<file path="config.mk">
export PLATFORM = asap7
export DESIGN_NAME = mult_sched
export DESIGN_NICKNAME = d
export VERILOG_FILES = /design/src/rtl/mult_sched.sv
export SDC_FILE = /design/constraint.sdc
export NUM_CORES = 1
export LEC_CHECK = 0
export BUFFER_PORTS_ARGS = -buffer_cell BUFx2_ASAP7_75t_R
export CELL_PAD_IN_SITES_DETAIL_PLACEMENT = 2
export CELL_PAD_IN_SITES_GLOBAL_PLACEMENT = 2
export CORE_MARGIN = 1.5
export CORE_UTILIZATION = 32
export CORNER = BC
export CTS_BUF_LIST = BUFx8_ASAP7_75t_R
export DETAILED_ROUTE_END_ITERATION = 6
export PLACE_DENSITY = 0.85
export SLEW_MARGIN = 20
export SYNTH_ARGS = -nofsm -noshare
export SYNTH_HDL_FRONTEND = slang
export SYNTH_SLANG_ARGS = --single-unit
</file>
<file path="constraint.sdc">
# times in ps, capacitances in fF
create_clock -name clk -period 310 [get_ports clk]
set_input_delay 15.5 -clock clk [delete_from_list [all_inputs] [get_ports clk]]
set_output_delay 15.5 -clock clk [all_outputs]
set_load 1 [all_outputs]
</file>
<file path="src/rtl/mult_sched.sv">
// Job scheduler: streams operand pairs 0..DEPTH-1 into a multiplier, waits, then collects DEPTH readback beats.
// Optional build macro MULT_SCHED_CHECK_EN adds a k*k readback data check that raises err on mismatch.
module mult_sched #(
    parameter int WIDTH   = 32,
    parameter int DEPTH   = 64,
    parameter int TIMEOUT = 255
) (
    input  logic             clk,
    input  logic             rst,
    input  logic             start,
    input  logic             abort,
    output logic             busy,
    output logic             done,
    output logic             err,
    output logic             EN_mult,
    input  logic             RDY_mult,
    output logic [15:0]      mult_input0,
    output logic [15:0]      mult_input1,
    output logic             EN_blockRead,
    input  logic             VALID_memVal,
    input  logic [WIDTH-1:0] memVal_data,
    output logic [6:0]       rd_count,
    output logic [2:0]       dbg_state
);

    localparam int IW = $clog2(DEPTH);
    localparam int WW = $clog2(TIMEOUT + 1);

    // Handshake: a write beat transfers on a clock where EN_mult && RDY_mult are
    // both high; a readback beat transfers on any READ clock with VALID_memVal high.
    typedef enum logic [2:0] {
        IDLE = 3'd0,
        MULT = 3'd1,
        GAP  = 3'd2,
        READ = 3'd3,
        DONE = 3'd4
    } state_t;

    state_t          state;
    logic [IW-1:0]   idx;
    logic [WW-1:0]   wd_cnt;
    logic            gap_cnt;
    logic            mismatch;

`ifdef MULT_SCHED_CHECK_EN
    logic [WIDTH-1:0] exp_sq;
    assign exp_sq   = WIDTH'(rd_count) * WIDTH'(rd_count);
    assign mismatch = (memVal_data != exp_sq);
`else
    logic unused_data;
    assign unused_data = ^memVal_data;
    assign mismatch    = 1'b0;
`endif

    assign mult_input0 = {{(16 - IW){1'b0}}, idx};
    assign mult_input1 = {{(16 - IW){1'b0}}, idx};
    assign dbg_state   = state;

    always_ff @(posedge clk) begin
        if (rst) begin
            state        <= IDLE;
            busy         <= 1'b0;
            done         <= 1'b0;
            err          <= 1'b0;
            EN_mult      <= 1'b0;
            EN_blockRead <= 1'b0;
            idx          <= '0;
            rd_count     <= '0;
            wd_cnt       <= '0;
            gap_cnt      <= 1'b0;
        end else begin
            done         <= 1'b0;
            EN_blockRead <= 1'b0;
            if (abort && state != IDLE) begin
                state   <= IDLE;
                busy    <= 1'b0;
                EN_mult <= 1'b0;
            end else begin
                case (state)
                    IDLE: begin
                        if (start) begin
                            state    <= MULT;
                            busy     <= 1'b1;
                            EN_mult  <= 1'b1;
                            err      <= 1'b0;
                            idx      <= '0;
                            rd_count <= '0;
                            wd_cnt   <= '0;
                            gap_cnt  <= 1'b0;
                        end
                    end
                    MULT: begin
                        if (RDY_mult) begin
                            // idx parks on the last beat rather than wrapping
                            if (idx == IW'(DEPTH - 1)) begin
                                state   <= GAP;
                                EN_mult <= 1'b0;
                                gap_cnt <= 1'b0;
                            end else begin
                                idx <= idx + IW'(1);
                            end
                        end
                    end
                    GAP: begin
                        if (gap_cnt) begin
                            state        <= READ;
                            EN_blockRead <= 1'b1;
                            wd_cnt       <= '0;
                        end else begin
                            gap_cnt <= 1'b1;
                        end
                    end
                    READ: begin
                        if (VALID_memVal) begin
                            wd_cnt   <= '0;
                            rd_count <= rd_count + 7'd1;
                            if (mismatch) err <= 1'b1;
                            if (rd_count == 7'(DEPTH - 1)) begin
                                state <= DONE;
                                done  <= 1'b1;
                            end
                        end else if (wd_cnt == WW'(TIMEOUT - 1)) begin
                            state <= IDLE;
                            busy  <= 1'b0;
                            err   <= 1'b1;
                        end else begin
                            wd_cnt <= wd_cnt + WW'(1);
                        end
                    end
                    DONE: begin
                        state <= IDLE;
                        busy  <= 1'b0;
                    end
                    default: begin
                        state   <= IDLE;
                        busy    <= 1'b0;
                        EN_mult <= 1'b0;
                    end
                endcase
            end
        end
    end

endmodule
</file>
Yosys cells after proc, flatten, opt, wreduce, memory -nomap -nowiden
Index checks and enable logic that the tools add are counted.
Operators by class
  add/sub/neg operators: 3
  equal/unequal tests: 18
  muxes and demuxes: 34
  bitwise operators: 6
  reduce and logical (&&, ||, !) cells: 20
Operators with widths (number)
  8-bit 2-to-1 mux: 4
  8-bit case mux with 3 select lines: 1
  3-bit 2-to-1 mux: 7
  5-bit AND reduction: 4
  6-bit 2-to-1 mux: 3
  2-bit inequality test (second input constant): 8
  7-bit 2-to-1 mux: 2
  7-bit case mux with 2 select lines: 1
  3-bit case mux with 4 select lines: 1
  6-bit case mux with 2 select lines: 1
  4-bit AND reduction: 3
  1-bit 2-to-1 mux: 10
  3-bit inequality test (second input constant): 3
  1-bit case mux with 3 select lines: 3
  3-bit nonzero test: 3
  8-bit by 1-bit adder with 8-bit output (second input constant): 1
  8-bit == test (second input constant): 1
  7-bit by 1-bit adder with 7-bit output (second input constant): 1
  7-bit by 6-bit == test with 1-bit output (second input constant): 1
  6-bit by 1-bit adder with 6-bit output (second input constant): 1
  3-bit by 2-bit == test with 1-bit output (second input constant): 2
  6-bit == test (second input constant): 1
  1-bit NOT: 6
  6-bit AND reduction: 1
  other kinds (9): 12
Word-level totals
  bits in registers: 30
  input port bits: 38
  word-level logic and storage cells: 91

Longest topological paths before layout
Gate-level depths: netlist of the first run.
  word-level depth: 4
  gate-level depth with buffers: 7
  gate-level depth less buffers: 5

Worst setup path after synthesis of the first run
Ideal clock, no wire load.
  path kind: register -> register
  start point: register idx[0]
  end point: register idx[4]
  library setup time: 9.2 ps
  data arrival time: 186.6 ps
  required time: 300.8 ps
  slack: 114.2 ps
  cell stages (with the launch flop): 6
  buffers on the path: 0
  period minus slack after synthesis: 195.8 ps
  cells stage by stage: DFFHQNx1 > OR4x2 > OR3x1 > OAI22x1 > NOR3x1 > AO32x1
On the way
  cells in the longest elaborated chain, start to end: 4
RTL lines
  start: declaration: RTL line 40  | logic [IW-1:0] idx;
  start signal: assignment: RTL line 100  | idx <= idx + IW'(1);
  6-bit by 1-bit adder with 6-bit output: RTL line 100
  6-bit 2-to-1 mux: RTL line 95  | if (idx == IW'(DEPTH - 1)) begin
  6-bit 2-to-1 mux: RTL line 93  | if (RDY_mult) begin
  6-bit case mux with 2 select lines: RTL line 79  | case (state)
Several ways; a longest one is shown, not always the timed one. The select of a mux whose other input is x is not followed.
A chain may end at the register's enable or synchronous reset.

Worst setup path in the final report of the first run
  start point: register state[1], in the netlist dbg_state[1]
  end point: register state[0], in the netlist dbg_state[0]
On the way
  cells in the longest elaborated chain, start to end: 3
RTL lines
  start: declaration: RTL line 39  | state_t state;
  start signal: assignment: RTL line 61  | state <= IDLE;
  start signal: assignment: RTL line 75  | state <= IDLE;
  start signal: assignment: RTL line 82  | state <= MULT;
  3-bit by 2-bit == test with 1-bit output (tied with other cells): RTL line 79
  3-bit inequality test (no source line) (tied with other cells)
  6-bit AND reduction (no source line) / 2-bit OR reduction (equally long branches)
Several ways; a longest one is shown, not always the timed one.

==> results.md, run 1 <==
Status:
- The flow ran to the end, and the final reports show no timing, DRC or antenna violations.

Timing:
- The actual slew at the worst max-slew pin is 113 ps.
- The number of endpoints with negative hold slack in the final report is 0.
- Setup total negative slack on the finished layout was measured at 0 ps.
- The final hold slack is 1.85 ps.
- The final-report max-slew violation count is 0.
- The worst path in the final design needs a cycle of 220 ps, including I/O delays and setup.
- The relative slew slack is 64.8%.
- The highest clock rate is 4540 MHz.
- The final worst clock skew is 1.43 ps.
- Setup repair after global routing left no endpoint under its margin.
- Setup violations remaining at the end of the flow were counted as 0.
- The portion of the clock cycle consumed by the worst path in the final layout is 71.1%.

Worst hold path:
- In this run the worst hold path is classified as primary input to flop.
- The launch point of the worst hold path is rst.

Worst setup path:
- STA classifies the critical path startpoint as a flop.
- At the worst endpoint, the required time is 339 ps.
- The signal arrival time at the worst endpoint is 249 ps.
- The startpoint of the most critical register-to-register path is dbg_state[1]$_SDFFE_PP0P_.
- The setup check on the worst reg-to-reg path leaves a slack of 90 ps.
- The maximum fanout along the worst path is 13.
- The origin of the worst setup path is dbg_state[1]$_SDFFE_PP0P_.
- STA classifies the critical path endpoint as a flop.
- The critical path is of the flop to flop type.

Placed design:
- The congestion estimate from routability-driven global placement came to 0.498.
- Buffers placed on the I/O ports in this run total 32.
- The wire-length estimate of the detail-placed layout is 521 µm.
- The area after detailed placement is 30.7 µm².

CTS:
- The cell sitting at the root of the clock tree is a BUFx8_ASAP7_75t_R.
- The number of CTS-inserted buffers is 5.
- The number of post-CTS setup repair buffers is 0.
- The quantity of gates resized following cts is 0.
- The total of hold buffers inserted after clock tree synthesis is 0.
- The clock-pin slew on the worst setup and hold paths is 11 ps.
- The clock tree from TritonCTS is built.
- The H-tree generated during clock tree synthesis spans 2 levels.
- The maximum number of buffers from clock root to sink is 2.
- The number of sinks on the clock net is 30.
- The clock reaches the later pin of the worst-skew pair after 36 ps.

GRT:
- The global-route wire length before repair is 1.08 mm.
- The via count of the first global-routing pass is 2243.
- Entering global routing, the biggest net connects 25 pins.
- The M3 usage in global routing is 11.3%.
- The M2 track demand over resource in global routing is 11.9%.
- The total global-route track usage is 5.38%.
- The layer flagged by global routing as most heavily used is M2.
- Global routing finished with a remaining overflow of 0.
- The global routing M4 resource utilization is 1.53%.

Layout:
- After the last flow step, the layout net total stands at 311.
- The final cell utilization of the core is 37.3%.
- The summed area of non-filler cells in the final layout is 31.8 µm².
- The post-route netlist has 27.4% of its cells at a drive strength greater than 1.
- The number of inserted diodes is 0.
- The fill cell instance count of the final layout is 553.
- The area growth from synthesis to layout is 14.1%.

Drt:
- After detailed routing, the M4 layer carries 45 µm of wire.
- The vias per cell is 6.48.
- The number of DRC violations after detailed-routing iteration 0 is 72.
- In this run the remaining antenna-violating nets after routing total 0.
- The number of vias in the routed layout is 2216.
- The detailed-router iteration count before antenna repair is 3.
- For this block, wires on M2 add up to 278 µm.
- For this run, design rule violations remaining after detail routing come to 0.
- Wires add up to 675 µm.
- The wire length per cell after detailed routing is 1.97 µm.
- Detailed routing placed a total of 331 µm of wire on M3.

Logic synthesis:
- Counting flops with an async set or reset pin after synthesis yields a share of 0%.
- By count the netlist is led by 41 x INVx1_ASAP7_75t_R, 33 x BUFx2_ASAP7_75t_R, 30 x DFFHQNx1_ASAP7_75t_R, 19 x AO21x1_ASAP7_75t_R, 14 x AND3x1_ASAP7_75t_R.
- The biggest area contributor in the post-synthesis netlist is DFFHQNx1_ASAP7_75t_R.
- The synthesized design contains 30 register bits.
- Summing every instance area after synthesis gives 27.9 µm².
- The sequential share of the synthesized area is 31.4%.
- In the post-synthesis netlist, the biggest area contributors are DFFHQNx1_ASAP7_75t_R 31%, BUFx2_ASAP7_75t_R 8.6%, INVx1_ASAP7_75t_R 6.4%, AO21x1_ASAP7_75t_R 6.0%, AND3x1_ASAP7_75t_R 4.4%.
- Among all cell types in the netlist, the one instantiated most often is INVx1_ASAP7_75t_R.
- For this run, the number of Yosys warnings is 1.
- Synthesis handed over a netlist of 247 instances.
- A synthesized cell averages 0.113 µm².
- The distinct cell type count of the synthesized netlist is 31.
- The portion of synthesized cell area occupied by the leading cell type is 31.4%.
- The primary flip-flop cell chosen by synthesis mapping is DFFHQNx1_ASAP7_75t_R.

Floorplan:
- The die is 12.3 µm wide.
- The region available for standard cell placement spans 85.3 µm².
- The die area is 152 µm².
- The initial core utilization is 32.7%.
- The floorplan has 34 rows.
- From bottom edge to top edge, the die measures 12.3 µm.
- The boundary pin count is 85.

Power and ir drop:
- In this run the static leakage power is 0.0187 µW.
- The power density normalized to cell area is 13600 nW/µm².
- IR analysis of the VDD net gives a maximum drop of 2570 µV.
- The overall power after layout is 432 µW.

Run:
- The max capacitance violation total is 0.
-- cells in the final DEF (no fill, tap or decap), types with 7 or more instances in the layout --
| cell | netlist | layout |
|---|---|---|
| OAI21x1_ASAP7_75t_R | 7 | 7 |
| BUFx2_ASAP7_75t_R | 33 | 32 |
| OA211x2_ASAP7_75t_R | 10 | 10 |
| NAND2x1_ASAP7_75t_R | 7 | 7 |
| INVx1_ASAP7_75t_R | 41 | 42 |
| TIELOx1_ASAP7_75t_R | 1 | 20 |
| AND3x1_ASAP7_75t_R | 14 | 14 |
| OR3x1_ASAP7_75t_R | 12 | 12 |
| DFFHQNx1_ASAP7_75t_R | 30 | 30 |
| AO21x1_ASAP7_75t_R | 19 | 19 |
| OA21x2_ASAP7_75t_R | 10 | 10 |
-- registers in the layout, summed over array words and instances, names as in the netlist --
register,count
wd_cnt,8
rd_count,7
idx,6
dbg_state,3
EN_blockRead,1
EN_mult,1
busy,1
done,1
err,1
gap_cnt,1
-- worst paths after layout --
path,endpoint,depth (start not counted)
setup reg to reg,dbg_state[0]$_SDFFE_PP0P_,5
hold reg to reg,idx[3]$_SDFFE_PP0P_,1
setup / recovery,dbg_state[0]$_SDFFE_PP0P_,5
hold / removal,rd_count[4]$_SDFFE_PP0P_,2
-- final cells by class --
type	count	area, µm²	area share [%]
tie	20	0.875	2.75
sequential	30	8.75	27.5
clock inverter	2	0.102	0.321
inverter	41	1.79	5.64
timing repair buffer	35	2.60	8.16
tap	68	1.98	6.23
clock buffer	6	1.05	3.30
multi-input combinational	140	14.7	46.1
-- power breakdown --
group	total (µW)	internal [µW]	switching, µW
sequential	166	157	9.16
clock	145	89.0	56.0
combinational	121	53.8	67.1
-- routing by layer --
metal  part of all wire (%)  up-vias
M1                        -      878
M2                       41     1217
M3                       49       89
M4                      6.7       32
M5                      3.0        0
M6                        0        0
M7                        0        -
-- per-stage QoR --
stage | cells | setup slack (ps)
2_1_floorplan | 266 | 114
3_3_place_gp | 334 | 87.8
3_5_place_dp | 334 | 85.4
4_1_cts | 342 | 90.4
5_1_grt | 342 | 81.5
6_report | 342 | 89.5
-- cell families after synthesis --
logic type,share of synthesized area [%]
xor gates and xnor gates,0.575
and+or+nand+nor,25.2
other,0.157
buffers and inverters,15.9
AOI/OAI and AO/OA,26.8
DFF,31.4
-- critical path, stage by stage (launching register included) --
cell,delay [ps]
DFFHQNx1_ASAP7_75t_R,66
NOR2x1_ASAP7_75t_R,36
AND3x1_ASAP7_75t_R,41
AO221x1_ASAP7_75t_R,35
OA21x2_ASAP7_75t_R,19
OA21x2_ASAP7_75t_R,15
(Power assumes the default switching activity.)
==> run 2, diff against run 1 <==
Settings changed: CORE_UTILIZATION 32 to 30, PLACE_DENSITY 0.85 to 0.8.
Clock period 310 ps to 210 ps, I/O delays scaled along.
==> run 2 against run 1 <==
Against the previous run:
- via count increased by 2.9%
- sequential cell count stayed put
- clock power is 48% higher
- sequential power grew 45%
- critical path depth did not move
- power grew 52%
- die area rose by 5.0%
- design area grew 6.1%
- non-clock buffer count grew 21
- critical endpoint is now wd_cnt[5]$_SDFFE_PP0P_
- largest power group unchanged
==> results.md, run 2 (synthesis gave the netlist of run 1 again) <==
Status:
- The run finished with clean final reports.

Drt:
- The routed wire length is 696 µm (+3.1%).
- The number of DRC violations after detailed-routing iteration 0 is 39 (-46%).
- The number of nets with antenna violations after detailed routing is 0 (unchanged).
- The detailed-router iteration count before antenna repair is 2 (-1).
- The wire length per cell after detailed routing is 1.91 µm (-3.4%).
- The post-route DRC violation count is 0 (unchanged).
- The number of vias in the routed layout is 2281 (+2.9%).
- The vias per cell was 6.25 (-3.6%).

CTS:
- The quantity of gates resized following cts is 0 (unchanged).
- The number of post-CTS setup repair buffers is 0 (unchanged).
- The number of sinks on the clock net is 30 (unchanged).
- The later-pin clock latency in the skew report is 35 ps (about the same).
- The number of CTS-inserted buffers came to 5 (unchanged).
- The clock tree from TritonCTS is built.
- The maximum level of the CTS H-tree is 2 (unchanged).
- The clock-pin slew on the worst setup and hold paths is 11 ps (about the same).
- The total of hold buffers inserted after clock tree synthesis is 0 (unchanged).
- The maximum number of buffers from clock root to sink came to 2 (unchanged).
- In this run the clock root is driven by a BUFx8_ASAP7_75t_R.

Layout:
- The largest registers in the layout are wd_cnt (8), rd_count (7), idx (6).
- The library cell used most frequently in the layout, excluding fill and tap cells, is INVx1_ASAP7_75t_R.
- The proportion of layout cells with a drive suffix above 1 came to 32.5% (+5.2 points).
- The post-route non-filler standard cell count is 365 (+6.7%).
- The register ranked first by flip-flop count is wd_cnt.
- The number of nets at the end of the flow is 332 (+6.8%).
- The number of flip-flops in the largest register came to 8 (unchanged).
- The number of inserted diodes came to 0 (unchanged).
- Compared with the post-synthesis result, the final layout area differs by 21.1%.
- The fill cell instance count of the final layout is 591 (+6.9%).
- The library cells used most frequently in the layout, excluding fill and tap cells, are 42 x INVx1_ASAP7_75t_R, 32 x BUFx2_ASAP7_75t_R, 30 x DFFHQNx1_ASAP7_75t_R, 23 x BUFx3_ASAP7_75t_R, 20 x TIELOx1_ASAP7_75t_R.
- The final cell utilization of the core is 37.2% (-0.14 points).

Power and ir drop:
- The worst supply voltage drop on vdd is 4400 µV (+71%).
- The internal power contribution is 457 µW (+52%).
- The sequential cell fraction of total power came to 36.8% (-1.7 points).
- The power density normalized to cell area came to 19400 nW/µm² (+43%).
- The logic gate share of total power is 30.6% (+2.6 points).
- The net switching power figure came to 199 µW (+50%).
- The static leakage power is 0.0214 µW (+15%).
- The switching power share of the total is 30.3% (-0.30 points).
- The overall power after layout came to 656 µW (+52%).
- The proportion of power drawn by the clock network was 32.6% (-0.9 points).

Floorplan:
- The die span in y is 12.6 µm (+2.5%).
- The die area was 160 µm² (+5.0%).
- The boundary pin count is 85 (unchanged).
- The row count is 35 (+2.9%).
- The initial core utilization came to 30.7% (-2.0 points).
- The width of the die was 12.6 µm (+2.5%).
- The standard cell core area is 90.8 µm² (+6.5%).

Placed design:
- The last weighted congestion value of the routability-driven placer is 0.519 (+4.3%).
- The half-perimeter wire length after detailed placement is 554 µm (+6.2%).
- The placed cell count is 357 (+6.9%).
- The number of input and output port buffers inserted was 32 (unchanged).
- The post-placement setup slack is 9.21 ps (-76.2 ps).

Worst setup path:
- The kind of cell with the highest combined delay along the critical path is simple AND/OR/NAND/NOR gates.
- The worst setup path is of the flop to flop kind.
- In this run the critical register-to-register path is captured at wd_cnt[5]$_SDFFE_PP0P_.
- The slowest stage of the critical path belongs to the cell OR5x1_ASAP7_75t_R.
- The startpoint of the most critical register-to-register path is wd_cnt[5]$_SDFFE_PP0P_.
- The startpoint kind of the worst setup timing path is a flop.
- The delay of the slowest cell on the worst path is 46 ps (-19 ps).
- The number of cells on the critical path is 5 (unchanged).
- The flop-to-flop setup slack is 15 ps (-74 ps).
- The signal arrival time at the worst endpoint is 229 ps (-20 ps).
- Walking the worst path, the cells encountered are OR4x1 -> OR5x1 -> AO21x1 -> AND3x1 -> AO32x1.
- The cell depth of the worst flop-to-flop path was 5 (unchanged).
- Tracing the worst setup path back leads to its startpoint at wd_cnt[5]$_SDFFE_PP0P_.
- STA classifies the critical path endpoint as a flop.
- The number of buffer and inverter stages on the critical path is 0 (unchanged).
- The data required time of the critical path is 245 ps (-94 ps).
- The maximum fanout along the worst path is 7 (-6).
- The critical path ends at wd_cnt[5]$_SDFFE_PP0P_.

GRT:
- The global routing M4 resource utilization is 2.09% (+0.56 points).
- The global routing stage identified its most utilized layer as M2.
- The via count of the first global-routing pass was 2332 (+4.0%).
- The M3 usage in global routing is 10.7% (-0.57 points).
- The M2 track demand over resource in global routing was 11.3% (-0.61 points).
- The global route total overflow is 0 (unchanged).
- The maximum number of pins on one net before global-route repair is 19 (-24%).
- The total global-route track usage is 5.25% (-0.13 points).
- The global-route wire length before repair is 1.12 mm (+3.5%).

Timing:
- The relative slew slack came to 80.4% (+16 points).
- The highest clock rate was 5140 MHz (+13%).
- The setup TNS is 0 ps (unchanged).
- The final worst clock skew came to 1.38 ps (-0.0492 ps).
- The number of endpoints failing setup at the final stage was 0 (unchanged).
- The final setup slack of the worst path is 15.4 ps (-74.1 ps).
- The number of endpoints with negative hold slack in the final report is 0 (unchanged).
- The final-report max-slew violation count is 0 (unchanged).
- The actual slew at the worst max-slew pin is 62.7 ps (-49.8 ps).
- The minimum clock period is 195 ps (-25.9 ps).
- Setup repair after global routing left no endpoint under its margin.
- The portion of the clock cycle consumed by the worst path in the final layout is 92.7% (+22 points).

Worst hold path:
- The classification of the worst-slack hold path is primary input to flop.

Run:
- The max capacitance violation total was 0 (unchanged).
==> run 2: cell count changes in the layout (fill, tap and decap cells not counted) <==
cell	delta
BUFx6f_ASAP7_75t_R	+1
BUFx3_ASAP7_75t_R	+20
==> run 2: layout make-up <==
type / instances / area [µm²] / share of cell area (%)
sequential: 30 / 8.75 / 25.9
clock buffer: 6 / 1.05 / 3.11
inverter: 41 / 1.79 / 5.31
clock inverter: 2 / 0.102 / 0.302
tie: 20 / 0.875 / 2.59
multi-input combinational: 140 / 14.7 / 43.4
timing repair buffer: 56 / 4.49 / 13.3
tap: 70 / 2.04 / 6.04
==> run 2: how the worst min path moves through the flow <==
stage / startpoint / to / cells past startpoint
detailed placement: abort / EN_blockRead$_SDFF_PP0_ / 3
floorplan: abort / EN_blockRead$_SDFF_PP0_ / 2
CTS: abort / EN_blockRead$_SDFF_PP0_ / 3
global placement: abort / EN_blockRead$_SDFF_PP0_ / 3
global route: abort / EN_blockRead$_SDFF_PP0_ / 3
finish: abort / EN_blockRead$_SDFF_PP0_ / 3
==> run 2: power groups by stage <==
stage | registers (µW) | clock network, µW | logic (µW)
floorplan | 243 | 0 | 165
finish | 241 | 214 | 201
CTS | 241 | 216 | 202
global route | 242 | 224 | 212
detailed placement | 248 | 0 | 200
global placement | 248 | 0 | 198
==> run 2: metal layers <==
| layer | up-vias | routed length [µm] | share of wire (%) |
|---|---|---|---|
| M3 | 100 | 338 | 49 |
| M5 | 0 | 21 | 3.0 |
| M6 | 0 | 0 | 0 |
| M4 | 31 | 45 | 6.5 |
| M7 | - | 0 | 0 |
| M1 | 920 | - | - |
| M2 | 1230 | 291 | 42 |
==> run 2: tightest hold or removal path, delay by kind of cell <==
| family | cells | cell delay (ps) |
|---|---|---|
| buffers and inverters | 2 | 19 |
| and+or+nand+nor | 1 | 17 |
==> run 2: through the flow <==
step | hold slack, ps | area (µm²)
floorplan | 18.5 | 28.7
global placement | 38.5 | 32.6
detailed placement | 38.6 | 32.6
CTS | 0.361 | 33.8
global route | 1.12 | 33.8
finish | 1.05 | 33.8
==> run 3, diff against run 2 <==
Clock period 210 ps to 180 ps, I/O delays scaled along.
==> run 3 against run 2 <==
Against the previous run:
- the run now ends with negative setup slack unresolved
- maximum frequency rose by 6.8%
- clock power grew 38%
- design area rose by 10%
- critical path type unchanged
- largest power group is now clock
- highest routed layer unchanged
==> results.md, run 3 (synthesis gave the netlist of run 1 again) <==
CTS:
- The maximum level of the CTS H-tree is 2 (unchanged).
- In this run the clock root is driven by a BUFx8_ASAP7_75t_R.
- The clock-pin slew on the worst setup and hold paths is 11 ps (about the same).
- The number of sinks on the clock net was 30 (unchanged).
- The maximum number of buffers from clock root to sink is 2 (unchanged).
- The clock tree from TritonCTS is built.
- The later-pin clock latency in the skew report is 36 ps (about the same).
- The number of CTS-inserted buffers came to 5 (unchanged).

Placed design:
- The number of input and output port buffers inserted is 32 (unchanged).
- The post-placement setup slack was -8.83 ps (-18.0 ps).
- The last weighted congestion value of the routability-driven placer is 0.504 (-3.0%).
- The area after detailed placement is 34.6 µm² (+6.0%).
- The half-perimeter wire length after detailed placement is 569 µm (+2.8%).

GRT:
- The maximum number of pins on one net before global-route repair came to 19 (unchanged).
- The global route total overflow came to 0 (unchanged).
- The global-route wire length before repair came to 1.18 mm (+5.8%).
- The total global-route track usage is 5.56% (+0.30 points).
- The via count of the first global-routing pass is 2477 (+6.2%).

Drt:
- The number of vias in the routed layout came to 2471 (+8.3%).
- The post-route DRC violation count came to 0 (unchanged).
- The number of nets with antenna violations after detailed routing was 0 (unchanged).
- The wire length per cell after detailed routing is 1.86 µm (-2.6%).
- The vias per cell was 6.22 (-0.40%).
- The number of DRC violations after detailed-routing iteration 0 is 71 (+82%).
- The detailed-router iteration count before antenna repair is 3 (+1).
- The routed wire length is 737 µm (+5.9%).

Layout:
- Relative to the synthesized area, the layout overhead comes to 33.5%.
- The number of flip-flops in the largest register is 8 (unchanged).
- The multi-input logic area was 14.9 µm² (+1.7%).
- The proportion of layout cells with a drive suffix above 1 came to 41.3% (+8.7 points).
- More flip-flops sit in one register than any other, and that register is wd_cnt.
- The register area came to 8.78 µm² (+0.33%).
- The summed area of non-filler cells in the final layout is 37.2 µm² (+10%).
- The most frequent standard cell in the layout excluding fill and tap cells is BUFx3_ASAP7_75t_R.
- The largest registers in the layout are wd_cnt (8), rd_count (7), idx (6).
- The number of inserted diodes came to 0 (unchanged).
- In the layout the commonest cells are 49 x BUFx3_ASAP7_75t_R, 40 x INVx1_ASAP7_75t_R, 33 x BUFx2_ASAP7_75t_R, 28 x DFFHQNx1_ASAP7_75t_R, 20 x TIELOx1_ASAP7_75t_R.
- The fill cell instance count of the final layout is 624 (+5.6%).
- The number of nets at the end of the flow is 364 (+9.6%).

Power and ir drop:
- The power density normalized to cell area is 23000 nW/µm² (+19%).
- The switching power share of the total is 28.5% (-1.8 points).
- The proportion of power drawn by the clock network was 34.5% (+1.9 points).
- The worst supply voltage drop on vdd was 6320 µV (+44%).
- The sequential cell fraction of total power came to 32.6% (-4.2 points).
- The logic gate share of total power is 33.0% (+2.4 points).
- The overall power after layout is 858 µW (+31%).
- The static leakage power is 0.0266 µW (+24%).
- The internal power contribution is 613 µW (+34%).
- The net switching power figure is 244 µW (+23%).

Timing:
- The number of endpoints with negative hold slack in the final report is 0 (unchanged).
- Setup repair after global routing could not meet its margin everywhere.
- The final setup slack of the worst path was -2.22 ps (-17.6 ps).
- The minimum clock period came to 182 ps (-12.4 ps).
- The setup TNS was -5.46 ps (-5.46 ps).
- The final worst clock skew is 1.73 ps (+0.353 ps).
- The number of endpoints failing setup at the final stage is 4 (+4).
- The portion of the clock cycle consumed by the worst path in the final layout came to 101% (+8.6 points).
- The relative slew slack is 73.9% (-6.5 points).
- The highest clock rate is 5490 MHz (+6.8%).
- The actual slew at the worst max-slew pin is 83.4 ps (+20.8 ps).
- The final-report max-slew violation count was 0 (unchanged).

Worst setup path:
- The maximum fanout along the worst path is 11 (+4).
- The signal arrival time at the worst endpoint came to 214 ps (-15 ps).
- The critical path is of the flop to flop type.
- The data required time of the critical path is 212 ps (-33 ps).
- The kind of capture point of the worst setup path is a flop.
- The startpoint of the most critical register-to-register path is dbg_state[2]$_SDFFE_PP0P_.
- The startpoint kind of the worst setup timing path is a flop.
- The cell depth of the worst flop-to-flop path is 7 (+2).
- The terminus of the critical flop-to-flop path is wd_cnt[4]$_SDFFE_PP0P_.
- The flop-to-flop setup slack is -2 ps (-18 ps).

Status:
- The flow ran to the end, but the final reports show violations.
- The checks that failed: negative setup slack.

Floorplan:
- The die area is 160 µm² (unchanged).
- The width of the die is 12.6 µm (unchanged).
- The die span in y came to 12.6 µm (unchanged).
- The row count came to 35 (unchanged).
- The initial core utilization is 30.7% (unchanged).
- The standard cell core area is 90.8 µm² (unchanged).
- The boundary pin count is 85 (unchanged).

Worst hold path:
- The path class of the tightest hold or removal check is primary input to flop.
- The destination of the worst hold path is rd_count[4]$_SDFFE_PP0P_.
- The launch point of the worst hold path is rst.
- The hold path depth came to 3 (unchanged).

Run:
- The max capacitance violation total is 0 (unchanged).
run 3: stage by stage:
step / cells / hold slack (ps) / utilization (%)
3_3_place_gp: 377 / 37.1 / 38.1
4_1_cts: 388 / 0.954 / 40.1
2_1_floorplan: 266 / 17.0 / -
6_report: 397 / 0.650 / 41.0
5_1_grt: 397 / 2.57 / 41.0
3_5_place_dp: 377 / 36.9 / 38.1
run 3: how the worst max path moves through the flow:
| stage | startpoint | endpoint | cells past startpoint |
|---|---|---|---|
| 2_1_floorplan | idx[0]$_SDFFE_PP0P_ | idx[2]$_SDFFE_PP0P_ | 5 |
| 3_3_place_gp | wd_cnt[7]$_SDFFE_PP0P_ | wd_cnt[4]$_SDFFE_PP0P_ | 5 |
| 3_5_place_dp | wd_cnt[7]$_SDFFE_PP0P_ | wd_cnt[3]$_SDFFE_PP0P_ | 5 |
| 4_1_cts | wd_cnt[7]$_SDFFE_PP0P_ | wd_cnt[4]$_SDFFE_PP0P_ | 5 |
| 5_1_grt | wd_cnt[7]$_SDFFE_PP0P_ | wd_cnt[4]$_SDFFE_PP0P_ | 5 |
| 6_report | dbg_state[2]$_SDFFE_PP0P_ | wd_cnt[4]$_SDFFE_PP0P_ | 7 |
run 3: power groups by stage:
stage	Clock, µW	Sequential (µW)	Combinational, µW
after global placement	0	286	256
after detailed placement	0	286	260
final	295	279	283
after CTS	299	280	270
after floorplan	0	284	196
after global routing	307	280	296
run 3: what timing repair did:
action,in CTS,in global routing
hold endpoints to repair,1,0
cloned,1,0
setup endpoints to repair,10,15
pin swaps,5,4
gates resized for setup,5,1
hold buffers,1,0
setup buffers,1,9
run 3: layer usage:
layer	track usage, %	vias to the layer above	routed length, µm
M7	0	-	0
M6	0	0	0
M2	12.4	1346	307
M5	1.39	0	23
M1	-	987	-
M4	1.99	33	45
M3	11.2	105	361
run 3: area by class of cell:
class | count | area share [%]
multi-input combinational | 141 | 40.1
sequential | 30 | 23.6
timing repair buffer | 87 | 19.9
tap | 70 | 5.48
inverter | 41 | 4.86
clock buffer | 8 | 3.76
tie | 20 | 2.35
run 3: worst max-delay path, stage by stage (launching register included):
cell and delay [ps]:
DFFHQNx1_ASAP7_75t_R 37, BUFx6f_ASAP7_75t_R 18, OA211x2_ASAP7_75t_R 28, OA22x2_ASAP7_75t_R 22, BUFx6f_ASAP7_75t_R 15, AO21x1_ASAP7_75t_R 16
OA211x2_ASAP7_75t_R 22, AO21x1_ASAP7_75t_R 16
